This run uses the IHP SG13G2 PDK with a modified .lib file. The gates' delay, capacitance and power values were changed, so the results differ from those of the original IHP SG13G2. The other PDK files (.lef, .gds, wire RC) are unchanged.

## src/rtl/truth_table_capture.sv

```systemverilog
// Captures one {A,B,C,D} -> {out1,out2,out3} sample per handshake into a 16-entry table,
// then checks it against the golden table. Optional TT_SIGNATURE_EN adds an 8-bit table signature.
module truth_table_capture #(
    parameter logic [47:0] EXPECT   = 48'o3270_1140_3220_1360,
    parameter int          LAST_IDX = 15
) (
    input  logic       clk,
    input  logic       rst_n,
    input  logic       start,
    input  logic       in_valid,
    output logic       in_ready,
    input  logic [3:0] in_idx,
    input  logic [2:0] in_out,
    input  logic       rd_en,
    input  logic [3:0] rd_idx,
    output logic [2:0] rd_data,
    output logic       rd_vld,
    output logic       busy,
    output logic       done,
    output logic       pass,
    output logic [4:0] mis_cnt,
    output logic [3:0] first_mis,
    output logic       dup_err,
    output logic [7:0] sig
);

    typedef enum logic [1:0] {S_IDLE, S_CAPTURE, S_CHECK, S_DONE} state_t;

    localparam logic [3:0] LAST = 4'(LAST_IDX);

    state_t      state, state_nxt;
    logic [2:0]  tbl [16];
    logic [15:0] mask;
    logic [3:0]  ptr;
    logic        mask_full;
    logic        xfer;

    function automatic logic [2:0] golden(input logic [3:0] i);
        return EXPECT[int'(i)*3 +: 3];
    endfunction

    assign mask_full = &mask[LAST_IDX:0];
    // start wins over a transfer presented in the same cycle
    assign xfer      = in_valid && in_ready && !start;

    always_ff @(posedge clk or negedge rst_n) begin
        if (!rst_n) state <= S_IDLE;
        else        state <= state_nxt;
    end

    always_comb begin
        state_nxt = state;
        if (start) begin
            state_nxt = S_CAPTURE;
        end else begin
            unique case (state)
                S_CAPTURE: if (mask_full)   state_nxt = S_CHECK;
                S_CHECK:   if (ptr == LAST) state_nxt = S_DONE;
                default:   ;
            endcase
        end
    end

    always_comb begin
        in_ready = 1'b0;
        busy     = 1'b0;
        done     = 1'b0;
        unique case (state)
            S_CAPTURE: begin in_ready = 1'b1; busy = 1'b1; end
            S_CHECK:   busy = 1'b1;
            S_DONE:    done = 1'b1;
            default:   ;
        endcase
        pass = done && (mis_cnt == 5'd0);
    end

    // Table storage: data only, visibility is governed by mask
    always_ff @(posedge clk) begin
        if (xfer) tbl[in_idx] <= in_out;
    end

    always_ff @(posedge clk or negedge rst_n) begin
        if (!rst_n) begin
            mask      <= '0;
            dup_err   <= 1'b0;
            ptr       <= '0;
            mis_cnt   <= '0;
            first_mis <= '0;
        end else if (start) begin
            mask      <= '0;
            dup_err   <= 1'b0;
            ptr       <= '0;
            mis_cnt   <= '0;
            first_mis <= '0;
        end else begin
            if (xfer) begin
                mask[in_idx] <= 1'b1;
                if (mask[in_idx]) dup_err <= 1'b1;
            end
            if (state == S_CAPTURE) ptr <= '0;
            if (state == S_CHECK) begin
                ptr <= ptr + 4'd1;
                if (tbl[ptr] != golden(ptr)) begin
                    mis_cnt <= mis_cnt + 5'd1;
                    if (mis_cnt == 5'd0) first_mis <= ptr;
                end
            end
        end
    end

    // Read port: registered, returns pre-write contents on a same-cycle collision
    always_ff @(posedge clk or negedge rst_n) begin
        if (!rst_n) begin
            rd_data <= '0;
            rd_vld  <= 1'b0;
        end else begin
            rd_vld <= rd_en;
            if (rd_en) rd_data <= mask[rd_idx] ? tbl[rd_idx] : 3'd0;
        end
    end

`ifdef TT_SIGNATURE_EN
    logic [7:0] sig_q;

    function automatic logic [7:0] sig_step(input logic [7:0] s, input logic [2:0] e);
        return {s[6:0], 1'b0} ^ (s[7] ? 8'h07 : 8'h00) ^ {5'b0, e};
    endfunction

    always_ff @(posedge clk or negedge rst_n) begin
        if (!rst_n)                 sig_q <= '0;
        else if (start)             sig_q <= 8'hFF;
        else if (state == S_CHECK)  sig_q <= sig_step(sig_q, tbl[ptr]);
    end

    assign sig = sig_q;
`else
    assign sig = 8'h00;
`endif

endmodule

```

## config.mk

```make
export PLATFORM = ihp-sg13g2
export DESIGN_NAME = truth_table_capture
export DESIGN_NICKNAME = d
export VERILOG_FILES = /design/src/rtl/truth_table_capture.sv
export SDC_FILE = /design/constraint.sdc
export NUM_CORES = 1
export LEC_CHECK = 0
export BUFFER_PORTS_ARGS = -buffer_cell sg13g2_buf_1
export CAP_MARGIN = 10
export CORE_MARGIN = 25
export CORE_UTILIZATION = 54
export DETAILED_ROUTE_END_ITERATION = 10
export GPL_ROUTABILITY_DRIVEN = 0
export GPL_TIMING_DRIVEN = 0
export LIB_FILES = /design/modified/sg13g2_stdcell_typ_1p20V_25C.lib
export PLACE_DENSITY = 0.85
export SETUP_SLACK_MARGIN = 0.15
export SLEW_MARGIN = 20
export SYNTH_ARGS = -nofsm -noshare
export SYNTH_HDL_FRONTEND = slang
export SYNTH_SLANG_ARGS = --single-unit
```

## constraint.sdc

```tcl
create_clock -name clk -period 1.95 [get_ports clk]
set_clock_uncertainty 0.05 [all_clocks]
set_input_delay 0.39 -clock clk [delete_from_list [all_inputs] [get_ports clk]]
set_output_delay 0.39 -clock clk [all_outputs]
set_load 0.01 [all_outputs]
```

## ihp-sg13g2_excerpts/config.mk

```make
# Some lines of ihp-sg13g2/config.mk
# The design's config.mk overrides what is set with ?=.
export DONT_USE_CELLS += \
sg13g2_lgcp_1 \
sg13g2_sighold \
sg13g2_slgcp_1 \
sg13g2_dfrbp_2
export MIN_ROUTING_LAYER    ?= Metal2
export MAX_ROUTING_LAYER    ?= Metal5
```

## ihp-sg13g2_excerpts/tech.lef

```lef
# Some lines of ihp-sg13g2/lef/sg13g2_tech.lef
LAYER Metal2
  TYPE ROUTING ;
  DIRECTION VERTICAL ;
  PITCH 0.48 ;
  WIDTH 0.20 ;
END Metal2
LAYER Metal3
  TYPE ROUTING ;
  DIRECTION HORIZONTAL ;
  PITCH 0.42 ;
  WIDTH 0.20 ;
END Metal3
LAYER Metal4
  TYPE ROUTING ;
  DIRECTION VERTICAL ;
  PITCH 0.48 ;
  WIDTH 0.20 ;
END Metal4
LAYER Metal5
  TYPE ROUTING ;
  DIRECTION HORIZONTAL ;
  PITCH 0.42 ;
  WIDTH 0.20 ;
END Metal5
# Some lines of ihp-sg13g2/lef/sg13g2_stdcell.lef
SITE CoreSite
  CLASS CORE ;
  SIZE 0.48 BY 3.78 ;
END CoreSite
```

## ihp-sg13g2_excerpts/setRC.tcl

```tcl
# Some lines of ihp-sg13g2/setRC.tcl
# Resistance in kohm and capacitance in pF, per um of wire. Final timing uses extracted values instead.
set_layer_rc -layer Metal2 -resistance 2.53519E-03 -capacitance 1.69121E-04
set_layer_rc -layer Metal3 -resistance 1.54329E-03 -capacitance 1.82832E-04
set_layer_rc -layer Metal4 -resistance 6.31424E-04 -capacitance 1.66454E-04
set_layer_rc -layer Metal5 -resistance 6.84051E-04 -capacitance 8.57431E-05
set_wire_rc -signal -resistance 2.07259E-03 -capacitance 1.73072E-04
set_wire_rc -clock -resistance 2.48603E-03 -capacitance 1.44812E-04
```

## ihp-sg13g2_excerpts/modified/cells.lib

```liberty
/* modified .lib: these are not the original PDK's values */
/* An excerpt, not the whole library; the values are the modified ones that the flow read. Cells:
   for some kinds of gate, the type with the most instances after synthesis of the first run. Some
   cells of the worst setup path after layout of the first run are included. Delay tables are given
   for some arcs of that path, cut to the rows and columns near its slews and loads. Of an arc's
   conditions, only those that set its delay on the path are kept. The other tables are samples, cut
   to their first index points. Other cells, attributes and tables are omitted. */
/* /design/modified/sg13g2_stdcell_typ_1p20V_25C.lib (modified) */
library (sg13g2_stdcell_typ_1p20V_25C) {
  delay_model : table_lookup;
  capacitive_load_unit (1,pf);
  leakage_power_unit : "1pW";
  time_unit : "1ns";
  voltage_unit : "1V";
  nom_voltage : 1.2;
  power_lut_template (POWER_7x7ds1) {
    variable_1 : input_transition_time;
    variable_2 : total_output_net_capacitance;
  }
  lu_table_template (TIMING_DELAY_7x7ds1) {
    variable_1 : input_net_transition;
    variable_2 : total_output_net_capacitance;
  }
  power_lut_template (passive_POWER_7x1ds1) {
    variable_1 : input_transition_time;
  }
  cell (sg13g2_a21o_1) {
    area : 12.7008;
    pin (X) {
      direction : "output";
      function : "((A1*A2)+B1)";
      timing () {
        related_pin : "B1";
        timing_sense : positive_unate;
        timing_type : combinational;
        when : "(A1 * !A2)";
        cell_fall (TIMING_DELAY_7x7ds1) {
          index_1 ("0.0186, 0.0966");
          index_2 ("0.001, 0.0234, 0.039");
          values ( \
            "0.121689, 0.208917, 0.257446", \
            "0.165443, 0.253172, 0.302131" \
          );
        }
      }
    }
    pin (A1) {
      direction : "input";
      capacitance : 0.00203818;
      rise_capacitance : 0.00203248;
      fall_capacitance : 0.00204389;
    }
    pin (A2) {
      direction : "input";
      capacitance : 0.00210551;
      rise_capacitance : 0.00213854;
      fall_capacitance : 0.00207246;
    }
    pin (B1) {
      direction : "input";
      capacitance : 0.00197372;
      rise_capacitance : 0.00202197;
      fall_capacitance : 0.00192548;
    }
  }
  cell (sg13g2_a21oi_1) {
    area : 9.072;
    cell_leakage_power : 108.753;
    pin (Y) {
      direction : "output";
      function : "!((A1*A2)+B1)";
    }
    pin (A1) {
      direction : "input";
      capacitance : 0.00226044;
      rise_capacitance : 0.00223944;
      fall_capacitance : 0.00228144;
    }
    pin (A2) {
      direction : "input";
      capacitance : 0.00228712;
      rise_capacitance : 0.00232187;
      fall_capacitance : 0.00225237;
    }
    pin (B1) {
      direction : "input";
      capacitance : 0.00215872;
      rise_capacitance : 0.0022116;
      fall_capacitance : 0.00210584;
    }
  }
  cell (sg13g2_and3_1) {
    area : 12.7008;
    cell_leakage_power : 79.1975;
    pin (X) {
      direction : "output";
      function : "(A*B*C)";
      timing () {
        related_pin : "A";
        timing_sense : positive_unate;
        timing_type : combinational;
        cell_rise (TIMING_DELAY_7x7ds1) {
          index_1 ("0.0186, 0.0966");
          index_2 ("0.001, 0.0234, 0.039");
          values ( \
            "0.0863044, 0.158888, 0.201092", \
            "0.116832, 0.189905, 0.232386" \
          );
        }
      }
    }
    pin (A) {
      direction : "input";
      capacitance : 0.00200322;
      rise_capacitance : 0.00199759;
      fall_capacitance : 0.00200884;
    }
    pin (B) {
      direction : "input";
      capacitance : 0.00198638;
      rise_capacitance : 0.00201966;
      fall_capacitance : 0.00195311;
    }
    pin (C) {
      direction : "input";
      capacitance : 0.00199276;
      rise_capacitance : 0.00203552;
      fall_capacitance : 0.00195;
    }
  }
  cell (sg13g2_buf_1) {
    area : 7.2576;
    cell_leakage_power : 56.2617;
    pin (X) {
      direction : "output";
      function : "A";
    }
    pin (A) {
      direction : "input";
      capacitance : 0.00212759;
      rise_capacitance : 0.00215517;
      fall_capacitance : 0.00210001;
    }
  }
  cell (sg13g2_buf_2) {
    area : 9.072;
    pin (X) {
      direction : "output";
      function : "A";
      timing () {
        related_pin : "A";
        timing_sense : positive_unate;
        timing_type : combinational;
        cell_rise (TIMING_DELAY_7x7ds1) {
          index_1 ("0.0186, 0.0966");
          index_2 ("0.001, 0.0468");
          values ( \
            "0.0695247, 0.15649", \
            "0.11595, 0.204257" \
          );
        }
      }
    }
    pin (A) {
      direction : "input";
      capacitance : 0.0024621;
      rise_capacitance : 0.00250322;
      fall_capacitance : 0.00242099;
    }
  }
  cell (sg13g2_dfrbpq_1) {
    area : 48.9888;
    cell_leakage_power : 326.73;
    pin (Q) {
      direction : "output";
      function : "IQ";
    }
    pin (CLK) {
      direction : "input";
      capacitance : 0.00274198;
      rise_capacitance : 0.00293966;
      fall_capacitance : 0.00251136;
      internal_power () {
        rise_power (passive_POWER_7x1ds1) {
          index_1 ("0.0186, 0.0966");
          values ( \
            "0.0124829, 0.0120464" \
          );
        }
      }
    }
    pin (D) {
      direction : "input";
      capacitance : 0.00140542;
      rise_capacitance : 0.00139543;
      fall_capacitance : 0.00141542;
    }
    pin (RESET_B) {
      direction : "input";
      capacitance : 0.00503579;
      rise_capacitance : 0.00504562;
      fall_capacitance : 0.0050276;
    }
    ff (IQ,IQN) {
      clear : "RESET_B'";
      clocked_on : "CLK";
      next_state : "D";
    }
  }
  cell (sg13g2_dfrbpq_2) {
    area : 50.8032;
    pin (Q) {
      direction : "output";
      function : "IQ";
      timing () {
        related_pin : "CLK";
        timing_sense : non_unate;
        timing_type : rising_edge;
        cell_rise (TIMING_DELAY_7x7ds1) {
          index_1 ("0.0186, 0.0966");
          index_2 ("0.001, 0.0468, 0.078");
          values ( \
            "0.216048, 0.308626, 0.364817", \
            "0.264486, 0.357053, 0.413201" \
          );
        }
      }
    }
    pin (CLK) {
      direction : "input";
      capacitance : 0.00275127;
      rise_capacitance : 0.00294928;
      fall_capacitance : 0.00252025;
    }
    pin (D) {
      direction : "input";
      capacitance : 0.00140905;
      rise_capacitance : 0.0013992;
      fall_capacitance : 0.00141891;
    }
    pin (RESET_B) {
      direction : "input";
      capacitance : 0.00507941;
      rise_capacitance : 0.00508967;
      fall_capacitance : 0.00507087;
    }
    ff (IQ,IQN) {
      clear : "RESET_B'";
      clocked_on : "CLK";
      next_state : "D";
    }
  }
  cell (sg13g2_inv_1) {
    area : 5.4432;
    cell_leakage_power : 34.0217;
    pin (Y) {
      direction : "output";
      function : "!(A)";
      timing () {
        related_pin : "A";
        timing_sense : negative_unate;
        timing_type : combinational;
        cell_rise (TIMING_DELAY_7x7ds1) {
          index_1 ("0.0186, 0.0966");
          index_2 ("0.001, 0.0234, 0.039");
          values ( \
            "0.0265285, 0.109517, 0.165297", \
            "0.0513851, 0.164319, 0.222321" \
          );
        }
      }
    }
    pin (A) {
      direction : "input";
      capacitance : 0.00272408;
      rise_capacitance : 0.00277324;
      fall_capacitance : 0.00267492;
    }
  }
  cell (sg13g2_mux2_1) {
    area : 18.144;
    cell_leakage_power : 258.656;
    pin (X) {
      direction : "output";
      function : "(!S*A0)+(S*A1)";
      timing () {
        related_pin : "S";
        timing_sense : positive_unate;
        timing_type : combinational;
        when : "(!A0 * A1)";
        cell_fall (TIMING_DELAY_7x7ds1) {
          index_1 ("0.0186, 0.0966");
          index_2 ("0.001, 0.0234, 0.039");
          values ( \
            "0.0963256, 0.154952, 0.187066", \
            "0.123461, 0.18229, 0.214734" \
          );
        }
      }
      internal_power () {
        related_pin : "S";
        rise_power (POWER_7x7ds1) {
          index_1 ("0.0186, 0.0966, 0.174");
          index_2 ("0.001, 0.0234");
          values ( \
            "0.010166, 0.0105923", \
            "0.0100637, 0.0104683", \
            "0.0100287, 0.0103541" \
          );
        }
      }
    }
    pin (A0) {
      direction : "input";
      capacitance : 0.00308641;
      rise_capacitance : 0.00313354;
      fall_capacitance : 0.00303927;
    }
    pin (A1) {
      direction : "input";
      capacitance : 0.00320192;
      rise_capacitance : 0.00324886;
      fall_capacitance : 0.00315498;
    }
    pin (S) {
      direction : "input";
      capacitance : 0.00560584;
      rise_capacitance : 0.00565721;
      fall_capacitance : 0.00555447;
    }
  }
  cell (sg13g2_nand2_1) {
    area : 7.2576;
    cell_leakage_power : 82.8705;
    pin (Y) {
      direction : "output";
      function : "!(A*B)";
    }
    pin (A) {
      direction : "input";
      capacitance : 0.00245304;
      rise_capacitance : 0.00248849;
      fall_capacitance : 0.00241759;
    }
    pin (B) {
      direction : "input";
      capacitance : 0.0025314;
      rise_capacitance : 0.00263163;
      fall_capacitance : 0.00243117;
    }
  }
  cell (sg13g2_nand3_1) {
    area : 9.072;
    pin (Y) {
      direction : "output";
      function : "!(A*B*C)";
      timing () {
        related_pin : "B";
        timing_sense : negative_unate;
        timing_type : combinational;
        cell_fall (TIMING_DELAY_7x7ds1) {
          index_1 ("0.0966, 0.174, 0.3294");
          index_2 ("0.001, 0.0234, 0.039");
          values ( \
            "0.0927821, 0.260986, 0.370346", \
            "0.112831, 0.297895, 0.409164", \
            "0.139864, 0.360977, 0.480885" \
          );
        }
      }
    }
    pin (A) {
      direction : "input";
      capacitance : 0.0024478;
      rise_capacitance : 0.00247838;
      fall_capacitance : 0.00241723;
    }
    pin (B) {
      direction : "input";
      capacitance : 0.00255807;
      rise_capacitance : 0.00264767;
      fall_capacitance : 0.00246846;
    }
    pin (C) {
      direction : "input";
      capacitance : 0.00253229;
      rise_capacitance : 0.00263521;
      fall_capacitance : 0.00242938;
    }
  }
  cell (sg13g2_nor2_1) {
    area : 7.2576;
    cell_leakage_power : 82.0943;
    pin (Y) {
      direction : "output";
      function : "!(A+B)";
    }
    pin (A) {
      direction : "input";
      capacitance : 0.00258458;
      rise_capacitance : 0.00256035;
      fall_capacitance : 0.0026088;
    }
    pin (B) {
      direction : "input";
      capacitance : 0.0024812;
      rise_capacitance : 0.00254385;
      fall_capacitance : 0.00241854;
    }
  }
  cell (sg13g2_nor2b_1) {
    area : 9.072;
    pin (Y) {
      direction : "output";
      function : "!(A+!B_N)";
      timing () {
        related_pin : "B_N";
        timing_sense : positive_unate;
        timing_type : combinational;
        cell_rise (TIMING_DELAY_7x7ds1) {
          index_1 ("0.0966, 0.174, 0.3294");
          index_2 ("0.001, 0.0234, 0.039");
          values ( \
            "0.130732, 0.293861, 0.405549", \
            "0.157466, 0.32082, 0.432467", \
            "0.195498, 0.359839, 0.471747" \
          );
        }
      }
    }
    pin (A) {
      direction : "input";
      capacitance : 0.00248496;
      rise_capacitance : 0.00254777;
      fall_capacitance : 0.00242214;
    }
    pin (B_N) {
      direction : "input";
      capacitance : 0.00192604;
      rise_capacitance : 0.00195171;
      fall_capacitance : 0.00190038;
    }
  }
  cell (sg13g2_o21ai_1) {
    area : 9.072;
    cell_leakage_power : 117.775;
    pin (Y) {
      direction : "output";
      function : "!((A1+A2)*B1)";
      timing () {
        related_pin : "A1";
        timing_sense : negative_unate;
        timing_type : combinational;
        cell_fall (TIMING_DELAY_7x7ds1) {
          index_1 ("0.0966, 0.174, 0.3294");
          index_2 ("0.001, 0.0234");
          values ( \
            "0.0981043, 0.236584", \
            "0.120447, 0.276439", \
            "0.14937, 0.341096" \
          );
        }
      }
      internal_power () {
        related_pin : "B1";
        rise_power (POWER_7x7ds1) {
          index_1 ("0.0186, 0.0966, 0.174");
          index_2 ("0.001, 0.0234, 0.039");
          values ( \
            "0.00170888, 0.00222709, 0.0022194", \
            "0.00155412, 0.00198893, 0.00202825", \
            "0.00170374, 0.00184296, 0.00198055" \
          );
        }
      }
    }
    pin (A1) {
      direction : "input";
      capacitance : 0.00354013;
      rise_capacitance : 0.00363739;
      fall_capacitance : 0.00344287;
    }
    pin (A2) {
      direction : "input";
      capacitance : 0.00350763;
      rise_capacitance : 0.00370392;
      fall_capacitance : 0.00331134;
    }
    pin (B1) {
      direction : "input";
      capacitance : 0.00337011;
      rise_capacitance : 0.0034646;
      fall_capacitance : 0.00327562;
    }
  }
  cell (sg13g2_or2_1) {
    area : 9.072;
    cell_leakage_power : 81.5754;
    pin (X) {
      direction : "output";
      function : "(A+B)";
      timing () {
        related_pin : "A";
        timing_sense : positive_unate;
        timing_type : combinational;
        cell_rise (TIMING_DELAY_7x7ds1) {
          index_1 ("0.0186, 0.0966");
          index_2 ("0.001, 0.0234");
          values ( \
            "0.0467844, 0.101543", \
            "0.0776302, 0.132823" \
          );
        }
      }
    }
    pin (A) {
      direction : "input";
      capacitance : 0.0025675;
      rise_capacitance : 0.00255767;
      fall_capacitance : 0.00257732;
    }
    pin (B) {
      direction : "input";
      capacitance : 0.002389;
      rise_capacitance : 0.00244292;
      fall_capacitance : 0.00233508;
    }
  }
  cell (sg13g2_tiehi) {
    area : 7.2576;
    cell_leakage_power : 33.0977;
    pin (L_HI) {
      direction : "output";
      function : "1";
    }
  }
  cell (sg13g2_xor2_1) {
    area : 14.5152;
    cell_leakage_power : 181.121;
    pin (X) {
      direction : "output";
      function : "(A^B)";
      timing () {
        related_pin : "A";
        timing_sense : non_unate;
        timing_type : combinational;
        cell_rise (TIMING_DELAY_7x7ds1) {
          index_1 ("0.0186, 0.0966, 0.174");
          index_2 ("0.001, 0.0234, 0.039");
          values ( \
            "0.0563772, 0.18304, 0.269792", \
            "0.083846, 0.214816, 0.30185", \
            "0.100656, 0.241565, 0.329327" \
          );
        }
      }
    }
    pin (A) {
      direction : "input";
      capacitance : 0.00528565;
      rise_capacitance : 0.00534856;
      fall_capacitance : 0.00522273;
    }
    pin (B) {
      direction : "input";
      capacitance : 0.00472476;
      rise_capacitance : 0.00479943;
      fall_capacitance : 0.00465009;
    }
  }
}
```

The following results are with the modified .lib, not the original.
# After elaboration in Yosys (flattened, before gate mapping)
# Memory sizes are Yosys's and may differ from the RTL's.
# Index checks and enable logic that the tools add are counted.
[op_classes] addsub=2 n_mul=1 div_mod_pow=0 n_lt_le_gt_ge=3 eq_ne=7 shift=1 n_mux=31 n_bitwise=1 reduce_logical=18
[op_table] op="48-bit by 7-bit variable part select with 3-bit output, first input constant" count=1
[op_table] op="16-bit 2-to-1 mux" count=2
[op_table] op="4-bit 2-to-1 mux" count=7
[op_table] op="16-bit OR" count=1
[op_table] op="16-bit AND reduction" count=1
[op_table] op="5-bit 2-to-1 mux" count=3
[op_table] op="1-bit 2-to-1 mux" count=11
[op_table] op="4-bit by 5-bit < comparator with 1-bit output, second input constant" count=2
[op_table] op="2-bit nonzero test" count=5
[op_table] op="1-bit binary-select mux with 4-bit select" count=2
[op_table] op="4-bit by 2-bit multiplier with 6-bit output, second input constant" count=1
[op_table] op="2-bit 2-to-1 mux" count=3
[op_table] op="3-bit inequality test, second input constant" count=2
[op_table] op="3-bit AND reduction" count=2
[op_table] op="5-bit by 1-bit adder with 5-bit output, second input constant" count=1
[op_table] op="5-bit zero test" count=1
[op_table] op="4-bit by 1-bit adder with 4-bit output, second input constant" count=1
[op_table] op="1-bit demux with 4-bit select" count=1
[op_table] op="2-bit equality test, second input constant" count=2
[op_table] op="4-bit equality test, second input constant" count=1
[op_table] op="4-bit by 1-bit >= comparator with 1-bit output, second input constant" count=1
[op_table] op="1-bit logical AND" count=4
[op_table] op="2-bit one-hot mux with 2 select lines" count=1
[op_table] op="2-bit AND reduction" count=2
[op_table] op="other kinds (6)" count=6
[totals] ff_bits=36 latchBits=0 ram_bits=48 romBits=0 in_bits=16 output_inout_bits=26 word_cells=73 n_memories=1
[mem_list] name="tbl" depth=16 width=3 rd=2 rd_ports_with_merged_regs=0 write_ports=1 line_no="32" text="logic [2:0] tbl [16];"

# Logic depth before layout (Yosys ltp)
# Gate-level depths: netlist of the first run.
[logic_depth] word_depth=7 ltp_mapped=10 depth_no_buf=7

# Worst setup path after synthesis of the first run
# Ideal clock, no wire load.
[synth_timing] path_type="reg-to-reg" from="register ptr[0]" to="register mis_cnt[0]" setup_time_ns=0.158 arrival_time_ns=1.667 required_ns=1.742 slack_ns=0.075 path_stages_with_launch=10 n_path_buf=3 period_less_slack_ns=1.875 path_cell_list="dfrbpq_1 > buf_16 > buf_16 > mux2_1 > a221oi_1 > a221oi_1 > o21ai_1 > buf_8 > mux2_1 > nand2b_1"
[synth_between] elab_chain_cells=5 word_cells_on_any_way=6 cone_classes="mul: 1; eq/ne: 1; shift: 1; reduce/logical: 2; memory: 1"
[synth_rtl] item="from (decl)" line_no="34" text="logic [3:0] ptr;"
[synth_rtl] item="from (signal assigned)" line_no="102" text="ptr <= ptr + 4'd1;"
[synth_rtl] item="4-bit by 2-bit multiplier with 6-bit output" line_no="39" text="return EXPECT[int'(i)*3 +: 3];"
[synth_rtl] item="48-bit by 7-bit variable part select with 3-bit output" line_no="39"
[synth_rtl] item="3-bit inequality test *" line_no="103" text="if (tbl[ptr] != golden(ptr)) begin"
[synth_rtl] item="2-bit nonzero test (no source line) *"
[synth_rtl] item="2-bit AND reduction (no source line) *"
[synth_rtl] item="to (signal assigned)" line_no="104" text="mis_cnt <= mis_cnt + 5'd1;"
[synth_rtl] item="to (decl)" line_no="21" text="output logic [4:0] mis_cnt,"
# Mark *: on every way between the ends. The rest lies on a longest branch, timed or not.
# A chain may end at the register's enable or synchronous reset.

# Worst setup path in the final report of the first run
[layout_timing] from="register ptr[0]" to="register mis_cnt[2]"
# Same word-level chain as after synthesis.

# Use of the excerpt's cells after synthesis of the first run
[synth_cell_usage] lib_cell="dfrbpq_1" count=84 area_um2=4115.1
[synth_cell_usage] lib_cell="mux2_1" count=63 area_um2=1143.1
[synth_cell_usage] lib_cell="buf_1" count=31 area_um2=225.0
[synth_cell_usage] lib_cell="inv_1" count=28 area_um2=152.4
[synth_cell_usage] lib_cell="o21ai_1" count=27 area_um2=244.9
[synth_cell_usage] lib_cell="nand2_1" count=21 area_um2=152.4
[synth_cell_usage] lib_cell="nand3_1" count=17 area_um2=154.2
[synth_cell_usage] lib_cell="nor2_1" count=16 area_um2=116.1
[synth_cell_usage] lib_cell="nor2b_1" count=6 area_um2=54.4
[synth_cell_usage] lib_cell="a21oi_1" count=5 area_um2=45.4
[synth_cell_usage] lib_cell="a21o_1" count=4 area_um2=50.8
[synth_cell_usage] lib_cell="buf_2" count=4 area_um2=36.3
[synth_cell_usage] lib_cell="or2_1" count=4 area_um2=36.3
[synth_cell_usage] lib_cell="and3_1" count=3 area_um2=38.1
[synth_cell_usage] lib_cell="xor2_1" count=2 area_um2=29.0
[synth_cell_usage] lib_cell="tiehi" count=1 area_um2=7.3
[synth_cell_usage] lib_cell="other types (17)" count=94 area_um2=2084.7
[synth_cell_usage] lib_cell="total" count=410 area_um2=8685.5

# Cell delays on the worst setup path of the routed design of the first run
# Loads are pin plus wire capacitance. Wire resistance can move a delay away from a plain table lookup.
[layout_launch] path_type="reg-to-reg" launch_clk_at_ns=0.4194
[layout_arcs] lib_cell="dfrbpq_2" arc="CLK->Q" edge_in_out="rise->rise" wire_delay_in_ns=0.0000 input_transition_ns=0.0468 load_pF=0.0213 cell_delay_ns=0.2744
[layout_arcs] lib_cell="buf_16" arc="A->X" edge_in_out="rise->rise" wire_delay_in_ns=0.0004 input_transition_ns=0.0714 load_pF=0.0297 cell_delay_ns=0.1081
[layout_arcs] lib_cell="buf_2" arc="A->X" edge_in_out="rise->rise" wire_delay_in_ns=0.0004 input_transition_ns=0.0293 load_pF=0.0130 cell_delay_ns=0.0988
[layout_arcs] lib_cell="buf_1" arc="A->X" edge_in_out="rise->rise" wire_delay_in_ns=0.0001 input_transition_ns=0.0463 load_pF=0.0435 cell_delay_ns=0.2271
[layout_arcs] lib_cell="nor2b_1" arc="B_N->Y" edge_in_out="rise->rise" wire_delay_in_ns=0.0007 input_transition_ns=0.2261 load_pF=0.0124 cell_delay_ns=0.2535
[layout_arcs] lib_cell="nand3_1" arc="B->Y" edge_in_out="rise->fall" wire_delay_in_ns=0.0001 input_transition_ns=0.1526 load_pF=0.0073 cell_delay_ns=0.1578
[layout_arcs] lib_cell="o21ai_1" arc="A2->Y" edge_in_out="fall->rise" wire_delay_in_ns=0.0001 input_transition_ns=0.1118 load_pF=0.0111 cell_delay_ns=0.2240
[layout_arcs] lib_cell="o21ai_1" arc="A1->Y" edge_in_out="rise->fall" wire_delay_in_ns=0.0002 input_transition_ns=0.1982 load_pF=0.0170 cell_delay_ns=0.2402
[layout_arcs] lib_cell="buf_1" arc="A->X" edge_in_out="fall->fall" wire_delay_in_ns=0.0002 input_transition_ns=0.1781 load_pF=0.0041 cell_delay_ns=0.1414
[layout_arcs] lib_cell="buf_2" arc="A->X" edge_in_out="fall->fall" wire_delay_in_ns=0.0000 input_transition_ns=0.0352 load_pF=0.0159 cell_delay_ns=0.1102
[layout_arcs] lib_cell="mux2_1" arc="S->X" edge_in_out="fall->fall" wire_delay_in_ns=0.0002 input_transition_ns=0.0454 load_pF=0.0052 cell_delay_ns=0.1166
[layout_arcs] lib_cell="a21o_1" arc="B1->X" edge_in_out="fall->fall" wire_delay_in_ns=0.0001 input_transition_ns=0.0368 load_pF=0.0022 cell_delay_ns=0.1365
[layout_capture] arrival_time_ns=2.5105 required_ns=2.1743 slack_ns=-0.3361

The following results are with the modified .lib, not the original.
==> flow_metrics.tcl, run 1 <==
set metrics [dict create \
    status "finished, violations left" \
    violations "fanout limit, setup timing" \
    grt-busiest-layer "Metal2" \
    grt_pass1_wl_um 28400 \
    fp.dieW_um 177 \
    synth_commonest_cells "dfrbpq_1 (84), mux2_1 (63), mux4_1 (34)" \
    viasPerCell 6.76 \
    min_path_cells 2 \
    metal3_usage 0.112 \
    root_buffer "buf_4" \
    path_delay_family "buffers and inverters" \
    worstPathArrival_ns 2.51 \
    yosysWarningCount 1 \
    synth_area_leader_cell "dfrbpq_1" \
    worst_slew_pin_slew_ns 0.490 \
    internal_power_mw 3.74 \
    final_layout_size_suffix_gt1_frac 0.159 \
    numCtsBuffers 17 \
    holdCritPathClass "in2reg" \
    clock-sinks 84 \
    num_rows 33 \
    p_leak_nw 253 \
    dieArea_um2 31300 \
    pwr-share-clk 0.209 \
    syn_avg_cell_area_um2 21.2 \
    whs_endpoint "tbl[15][0]" \
    yosys.cell_types.count 33 \
    yosysSeqAreaShare 0.474 \
    hp-start "in_out[0]" \
    synth.most_common_cell "dfrbpq_1" \
    synth_seq_cells 84 \
    finish.utilization 0.682 \
    route.detailed.drc 0 \
    reg2reg_to "mis_cnt[2]" \
    final_hold_viol_count 0 \
    fin_crit_ns 2.29 \
    ios 42 \
    grt_antenna_before_repair 0 \
    cp-start-kind "flop" \
    synth_top_area_frac 0.474 \
    criticalPathCategory "reg2reg" \
    drtPass1Iterations 4 \
    setup_ws_ns -0.336 \
    gr-usage-metal4 0.00387 \
    nNetsFinal 591 \
    wirelength_um 19300 \
    setup_viol 9 \
    p_seq_frac 0.675 \
    dp_hpwl_um 13400 \
    maxSlewViolCount 0 \
    netlist_area_um2 8690 \
    insertion_delay_ns 0.43 \
    cts_tree "done" \
    grt_pass1_vias 3829 \
    ys.flop_type "dfrbpq_1" \
    cts_max_level 4 \
    maxCapViolations 0 \
    routed-via-count 3955 \
    overflow 0 \
    grt_setup_unrepaired "yes" \
    finalSetupTns_ns -2.73 \
    path_cells "buf_16, buf_2, buf_1, nor2b_1, nand3_1, o21ai_1, o21ai_1, buf_1, buf_2, mux2_1, a21o_1" \
    diodes 0 \
    timing.rr.start "ptr[0]" \
    grt_max_degree 17 \
    drtAntennaViolNets 0 \
    switching_share 0.173 \
    ir_drop_mv 3.63 \
    rr_worst_depth 11 \
    r2r_slack_ns -0.34 \
    start_util 0.552 \
    drtIter0Drc 316 \
    die_y_um 177 \
    clock_path_buffers 2 \
    drt-wirelength-per-cell_um 33.1 \
    drv_fanout 1 \
    path_clk_slew_ns 0.05 \
    syn_to_final_growth_pct 23.6 \
    globalRoutemetal2Util 0.226 \
    worstPathRequired_ns 2.17 \
    crit_buf_inv 5 \
    crit_slowest_cell "dfrbpq_2" \
    nWellTaps 0 \
    cellPowerDensity_nw_per_um2 421 \
    core_um2 15700 \
    p_comb_frac 0.116 \
    switchingPower_mw 0.781 \
    fmax_mhz 437 \
    track_usage 0.0822 \
    synth.area.top_cells "dfrbpq_1 (47%), mux4_1 (15%), mux2_1 (13%)" \
    crit_path_end_kind "flop" \
    cp_slowest_stage_delay_ns 0.27 \
    synthesis.instances 410 \
    relSlewSlack 0.804 \
    portBuffers 26 \
    cp_max_fo 8 \
    fin_crit_sh 1.17 \
]
## cell type report
type / count / area [µm²]
flip-flops and latches: 84 / 4130
clock inverters: 12 / 65.3
repair buffers: 92 / 983
inverters: 30 / 178
multi-input cells: 251 / 4000
tie cells: 56 / 406
plain buffers: 43 / 586
clock buffers: 17 / 392
fillers: 652 / 5010
## per-stage QoR
stage | cell area (µm²) | std cells | power, mW | worst slack (ns) | hold WS [ns]
global route | 10700 | 585 | 4.65 | -0.513 | 0.193
finish | 10700 | 585 | 4.52 | -0.336 | 0.227
floorplan | 9080 | 464 | 3.41 | 0.113 | 0.308
detailed placement | 9470 | 517 | 3.54 | -1.09 | 0.307
global placement | 9270 | 490 | 3.51 | -0.187 | 0.306
CTS | 10500 | 568 | 4.50 | -0.203 | 0.0208
## how the worst max path moves through the flow
stage	startpoint	end	slack [ns]	depth (start not counted)
floorplan	ptr[0]	mis_cnt[0]	0.11	10
global placement	ptr[3]	mis_cnt[0]	-0.19	9
detailed placement	ptr[3]	first_mis[0]	-1.09	12
CTS	ptr[0]	first_mis[1]	-0.20	15
global route	ptr[0]	first_mis[1]	-0.51	11
finish	ptr[0]	mis_cnt[2]	-0.34	11
## sequential cells by signal, indices dropped and copies added, names as in the netlist
signal / count
mis_cnt: 5
first_mis: 4
ptr: 4
rd_data: 3
mask: 16
tbl: 48
rd_vld: 1
dup_err: 1
state: 2
## logic make-up (layout without fill, tap and decap cells)
group,count (synthesis),count (layout),synth area share
other,2,56,0.00167
xor gates and xnor gates,2,2,0.00334
DFF,84,84,0.474
AOI/OAI and AO/OA,42,42,0.0485
and+or+nand+nor,110,110,0.117
buffers and inverters,73,194,0.0754
muxes,97,97,0.281
## layer usage
| metal | vias to the layer above | routed length [µm] |
|---|---|---|
| Metal5 | - | 91 |
| Metal4 | 11 | 1480 |
| Metal3 | 236 | 7330 |
| Metal2 | 1856 | 10400 |
| Metal1 | 1852 | - |
## power groups by stage
stage	logic, mW	registers (mW)	clock network (mW)
final	0.523	3.05	0.944
after global routing	0.555	3.07	1.03
after CTS	0.498	3.05	0.955
after detailed placement	0.459	3.08	0
after global placement	0.440	3.07	0
after floorplan	0.370	3.04	0
## cell usage in the layout (no fill, tap or decap), types with 6 or more instances in the layout
cell type	n
nand2_1	7
inv_1	40
nor3_1	11
nand4_1	8
nand3_1	17
tiehi	48
nor2b_1	6
nand2_2	14
buf_16	9
buf_2	16
mux4_1	34
buf_8	27
mux2_1	63
nor2_1	14
dfrbpq_2	7
tielo	8
o21ai_1	27
nand2b_1	6
buf_1	94
dfrbpq_1	77
## timing repair
item,CTS,global route
endpoints found under the setup margin,80,45
endpoints found under the hold margin,0,1
cloned,0,0
pin swaps,11,10
hold buffers,0,1
setup buffers,22,16
resized for setup,69,13
(Power assumes the default switching activity.)
==> run 2: changes to the inputs <==
--- a/config.mk
+++ b/config.mk
@@ -13,7 +13,7 @@
 export GPL_ROUTABILITY_DRIVEN = 0
 export GPL_TIMING_DRIVEN = 0
 export LIB_FILES = /design/modified/sg13g2_stdcell_typ_1p20V_25C.lib
-export PLACE_DENSITY = 0.85
+export PLACE_DENSITY = 0.9
 export SETUP_SLACK_MARGIN = 0.15
 export SLEW_MARGIN = 20
 export SYNTH_ARGS = -nofsm -noshare
The following results are with the modified .lib, not the original.
==> flow_metrics.tcl, run 2 (synthesized netlist as in run 1, its figures left out) <==
set metrics [dict create \
    fin_crit_ns 2.29 \
    cellPowerDensity_nw_per_um2 419 \
    crit_path_end_kind "flop" \
    p_leak_nw 251 \
    ir_drop_mv 6.71 \
    fin_crit_sh 1.17 \
    ios 42 \
    cts_tree "done" \
    criticalPathCategory "reg2reg" \
    grt_antenna_before_repair 0 \
    mostFrequentLayoutCells "buf_1 (93), dfrbpq_1 (75), mux2_1 (63)" \
    route.detailed.drc 0 \
    core_um2 15700 \
    worstPathArrival_ns 2.50 \
    regMostFlops "tbl" \
    fmax_mhz 438 \
    syn_to_final_growth_pct 24.7 \
    drtIter0Drc 354 \
    maxCapViolations 0 \
    viasPerCell 6.81 \
    cp-start-kind "flop" \
    start_util 0.552 \
    die_y_um 177 \
    wirelength_um 20300 \
    worst_slew_pin_slew_ns 0.494 \
    grt_max_degree 17 \
    cp_max_fo 8 \
    clock-sinks 84 \
    insertion_delay_ns 0.42 \
    nNetsFinal 592 \
    nWellTaps 0 \
    violations "fanout limit, setup timing" \
    grt_pass1_wl_um 28700 \
    drtAntennaViolNets 0 \
    p_comb_frac 0.119 \
    worstPathRequired_ns 2.17 \
    switching_share 0.174 \
    holdWs_ns 0.224 \
    dp_hpwl_um 14000 \
    numCtsBuffers 17 \
    switchingPower_mw 0.790 \
    reg2reg_to "first_mis[1]" \
    pwr-share-clk 0.208 \
    dpl.cell_count 517 \
    final_layout_size_suffix_gt1_frac 0.172 \
    routed-via-count 3991 \
    r2r_slack_ns -0.34 \
    drt-wirelength-per-cell_um 34.7 \
    path_clk_slew_ns 0.05 \
    final_hold_viol_count 0 \
    largest_reg_flops 48 \
    internal_power_mw 3.74 \
    diodes 0 \
    portBuffers 26 \
    fp.dieW_um 177 \
    largestRegisters "tbl: 48 flops, mask: 16 flops, mis_cnt: 5 flops" \
    drv_fanout 1 \
    crit_start "ptr[0]" \
    p_seq_frac 0.673 \
    rr_worst_depth 14 \
    dieArea_um2 31300 \
    maxSlewViolCount 0 \
    holdCritPathClass "in2reg" \
    drtPass1Iterations 5 \
    final_common_cell "buf_1" \
    status "finished, violations left" \
    overflow 0 \
    setup_viol 9 \
    clock_path_buffers 2 \
    hp-start "in_out[0]" \
    timing.rr.start "ptr[0]" \
    grt_setup_unrepaired "yes" \
    num_rows 33 \
    relSlewSlack 0.803 \
    finalSetupTns_ns -2.54 \
    cts_max_level 4 \
    track_usage 0.0831 \
    grt_pass1_vias 3843 \
    place_ws_ns -1.12 \
    worstSetupEndpoint "first_mis[1]" \
    setup_ws_ns -0.335 \
    finish.utilization 0.688 \
    root_buffer "buf_4" \
    final_cells 586 \
]
==> run 2: layout make-up <==
| class | instances | area [µm²] |
|---|---|---|
| tie cells | 56 | 406 |
| inverters | 30 | 180 |
| clock inverters | 12 | 65.3 |
| repair buffers | 93 | 1020 |
| plain buffers | 43 | 631 |
| flip-flops and latches | 84 | 4130 |
| multi-input cells | 251 | 4000 |
| clock buffers | 17 | 392 |
| fillers | 643 | 4920 |
==> run 2: stage by stage <==
stage | power, mW | instance area [µm²]
6_report | 4.53 | 10800
4_1_cts | 4.50 | 10400
3_3_place_gp | 3.51 | 9270
5_1_grt | 4.67 | 10800
2_1_floorplan | 3.41 | 9080
3_5_place_dp | 3.55 | 9470
==> run 2: power by group through the flow <==
stage	sequential, mW	combinational (mW)	clock [mW]
after floorplan	3.04	0.370	0
after global placement	3.07	0.441	0
after detailed placement	3.08	0.470	0
after CTS	3.04	0.514	0.944
after global routing	3.06	0.577	1.03
final	3.05	0.542	0.942
==> run 2: worst min path at each step <==
stage	to	slack, ns	cells after the start
floorplan	tbl[13][0]	0.31	1
global placement	dup_err	0.30	2
detailed placement	dup_err	0.32	2
CTS	rd_vld	0.02	1
global route	tbl[12][0]	0.20	2
finish	tbl[14][0]	0.22	2
==> run 2: worst max-delay path: stages, from the launching register on <==
cell and delay (ns):
dfrbpq_2 0.27, buf_16 0.10, buf_16 0.08, buf_16 0.09
mux4_1 0.22, nand2_2 0.05, nand3b_1 0.11, a221oi_1 0.31
buf_1 0.18, o21ai_1 0.09, buf_2 0.15, buf_8 0.12
buf_16 0.09, o21ai_1 0.05, a21o_1 0.17
==> run 2: routing by layer <==
| layer | part of all wire | wire length, µm | track usage |
|---|---|---|---|
| Metal4 | 0.10 | 2110 | 0.0110 |
| Metal5 | 0 | 0 | 0 |
| Metal3 | 0.39 | 7920 | 0.116 |
| Metal2 | 0.51 | 10300 | 0.218 |
==> run 2: repair_timing <==
action / CTS / global route
setup buffers: 18 / 21
setup endpoints to repair: 82 / 78
pin swaps: 9 / 17
hold endpoints to repair: 0 / 1
gates resized for setup: 67 / 33
hold buffers: 0 / 1
==> run 3: changes to the inputs <==
--- a/config.mk
+++ b/config.mk
@@ -5,6 +5,7 @@
 export SDC_FILE = /design/constraint.sdc
 export NUM_CORES = 1
 export LEC_CHECK = 0
+export ABC_AREA = 1
 export BUFFER_PORTS_ARGS = -buffer_cell sg13g2_buf_1
 export CAP_MARGIN = 10
 export CORE_MARGIN = 25
The following results are with the modified .lib, not the original.
==> flow_metrics.tcl, run 3 <==
set metrics [dict create \
    path_clk_slew_ns 0.05 \
    synth_area_leader_cell "dfrbpq_1" \
    maxCapViolations 0 \
    hp-start "rd_en" \
    syn_avg_cell_area_um2 13.7 \
    reg2reg_to "mis_cnt[2]" \
    globalRoutemetal2Util 0.230 \
    diodes 0 \
    criticalPathCategory "reg2reg" \
    largestRegisters "tbl: 48 flops, mask: 16 flops, mis_cnt: 5 flops" \
    drtPass1Iterations 5 \
    final_layout_size_suffix_gt1_frac 0.170 \
    cp_max_fo 8 \
    synthMuxAreaShare 0.00412 \
    synth_top_area_frac 0.467 \
    fp.dieW_um 178 \
    synthesis.instances 645 \
    drtAntennaViolNets 0 \
    root_buffer "buf_4" \
    setup_viol 8 \
    die_y_um 178 \
    timing.rr.start "ptr[1]" \
    gr-usage-metal4 0.0131 \
    violations "fanout limit, setup timing" \
    synth_commonest_cells "nand2_1 (146), o21ai_1 (105), dfrbpq_1 (84)" \
    drtIter0Drc 419 \
    grt_pass1_vias 4680 \
    numCtsBuffers 17 \
    syn_to_final_growth_pct 19.9 \
    regMostFlops "tbl" \
    largest_reg_flops 48 \
    place_ws_ns -0.690 \
    grt_max_degree 17 \
    yosysWarningCount 1 \
    fmax_mhz 498 \
    status "finished, violations left" \
    grt_antenna_before_repair 0 \
    fin_crit_sh 1.03 \
    min_path_cells 1 \
    worst_slew_pin_slew_ns 0.294 \
    num_rows 33 \
    yosys.cell_types.count 32 \
    clock_path_buffers 2 \
    hold_buffers 0 \
    drt-wirelength-per-cell_um 26.8 \
    power.total_mw 4.89 \
    p_leak_nw 250 \
    worstPathRequired_ns 2.18 \
    final_hold_viol_count 0 \
    relSlewSlack 0.883 \
    drv_fanout 1 \
    finish.utilization 0.666 \
    worstPathArrival_ns 2.24 \
    setup_ws_ns -0.0582 \
    dpl.cell_count 758 \
    maxSlewViolCount 0 \
    netlist_area_um2 8810 \
    synth_compound_area_frac 0.163 \
    routed-via-count 5209 \
    whs_endpoint "rd_vld" \
    route.detailed.drc 0 \
    start_util 0.555 \
    viasPerCell 6.51 \
    final_cells 800 \
    yosysSeqAreaShare 0.467 \
    ys.flop_type "dfrbpq_1" \
    insertion_delay_ns 0.43 \
    holdCritPathClass "in2reg" \
    portBuffers 29 \
    ir_drop_mv 8.82 \
    clock-sinks 84 \
    cts_max_level 4 \
    fin_crit_ns 2.01 \
    overflow 0 \
    nWellTaps 0 \
    grt-busiest-layer "Metal2" \
    cts_tree "done" \
    final_common_cell "nand2_1" \
    wirelength_um 21400 \
    yosys.area_share.simple 0.273 \
    mostFrequentLayoutCells "nand2_1 (114), o21ai_1 (105), dfrbpq_1 (82)" \
    grt_setup_unrepaired "yes" \
    synth_seq_cells 84 \
    synth_comb_area_leader "simple AND/OR/NAND/NOR gates" \
    synth-xor-area-share 0.00824 \
    synth.area.top_cells "dfrbpq_1 (47%), nand2_1 (12%), o21ai_1 (11%)" \
    cp-start-kind "flop" \
    crit_path_end_kind "flop" \
    metal3_usage 0.127 \
    grt_pass1_wl_um 31600 \
    rr_worst_depth 18 \
    nNetsFinal 806 \
    track_usage 0.0891 \
    nFillCells 759 \
    dp_hpwl_um 15900 \
    r2r_slack_ns -0.06 \
    synth.most_common_cell "nand2_1" \
    holdWs_ns 0.0919 \
    core_um2 15900 \
    cellPowerDensity_nw_per_um2 463 \
    ios 42 \
    dieArea_um2 31600 \
]
==> run 3: cell types whose count changed in the layout (fill, tap and decap cells not counted), moves of 26 or more <==
cell | previous run | this run
mux2_1 | 63 | 2
mux4_1 | 34 | 0
a21oi_1 | 4 | 40
nand2_1 | 6 | 114
o21ai_1 | 27 | 105
inv_1 | 39 | 70
nor2_1 | 12 | 38
nand2_2 | 15 | 54
==> run 3: metrics by stage <==
stage / area, µm² / TNS [ns]
CTS: 10400 / 0
finish: 10600 / -0.273
global placement: 9410 / -0.0148
floorplan: 9200 / 0
detailed placement: 9630 / -7.38
global route: 10600 / -1.13
==> run 3: routing by layer <==
layer	wire length, µm	share of wire
Metal5	102	0.0048
Metal4	2640	0.12
Metal3	8510	0.40
Metal2	10200	0.47
==> run 3: cell families after synthesis <==
| logic type | count (synthesis) |
|---|---|
| XOR/XNOR | 5 |
| multiplexers | 2 |
| AO/OA/AOI/OAI | 156 |
| flip-flops | 84 |
| buffers and inverters | 98 |
| AND/OR/NAND/NOR | 298 |
| other | 2 |
==> run 3: worst max-delay path by stage <==
stage,startpoint,endpoint,slack [ns],depth (start not counted)
detailed placement,ptr[1],mis_cnt[2],-0.69,18
global placement,rd_idx[2],rd_data[0],-0.01,10
floorplan,ptr[1],first_mis[0],0.37,15
CTS,ptr[1],first_mis[1],0.006,18
finish,ptr[1],mis_cnt[2],-0.06,18
global route,ptr[1],first_mis[2],-0.18,18
==> run 3: what timing repair did <==
item	4_1_cts	5_1_grt
setup buffers	11	2
setup endpoints to repair	20	50
gates resized for setup	34	49
pin swaps	17	22
==> run 3: area by class of cell <==
type,count,area [µm²],share of cell area
Buffer,34,345,0.0326
Inverter,64,381,0.0361
Multi-Input combinational cell,461,4160,0.393
Clock inverter,12,65.3,0.00618
Tie cell,56,406,0.0385
Timing Repair Buffer,72,700,0.0663
Clock buffer,17,392,0.0371
Sequential cell,84,4120,0.390
==> run 3: worst max-delay path: stages (launching register included) <==
cell      delay, ns
dfrbpq_2       0.27
buf_16         0.10
buf_16         0.09
nor2_2         0.05
buf_8          0.10
buf_8          0.11
nand2_2        0.05
nand2_2        0.05
nor2_2         0.11
nor2_2         0.08
nor2_2         0.08
nand2_2        0.08
xnor2_1        0.12
nor2_2         0.12
nand2_2        0.11
nand2_2        0.12
inv_2          0.06
nand2_1        0.05
nand2_1        0.06
==> run 3: report_power, final <==
part / switching [mW] / internal [mW] / total [mW]
sequential: 0.112 / 2.91 / 3.03
clock: 0.473 / 0.490 / 0.963
combinational: 0.542 / 0.364 / 0.906
total: 1.13 / 3.77 / 4.89
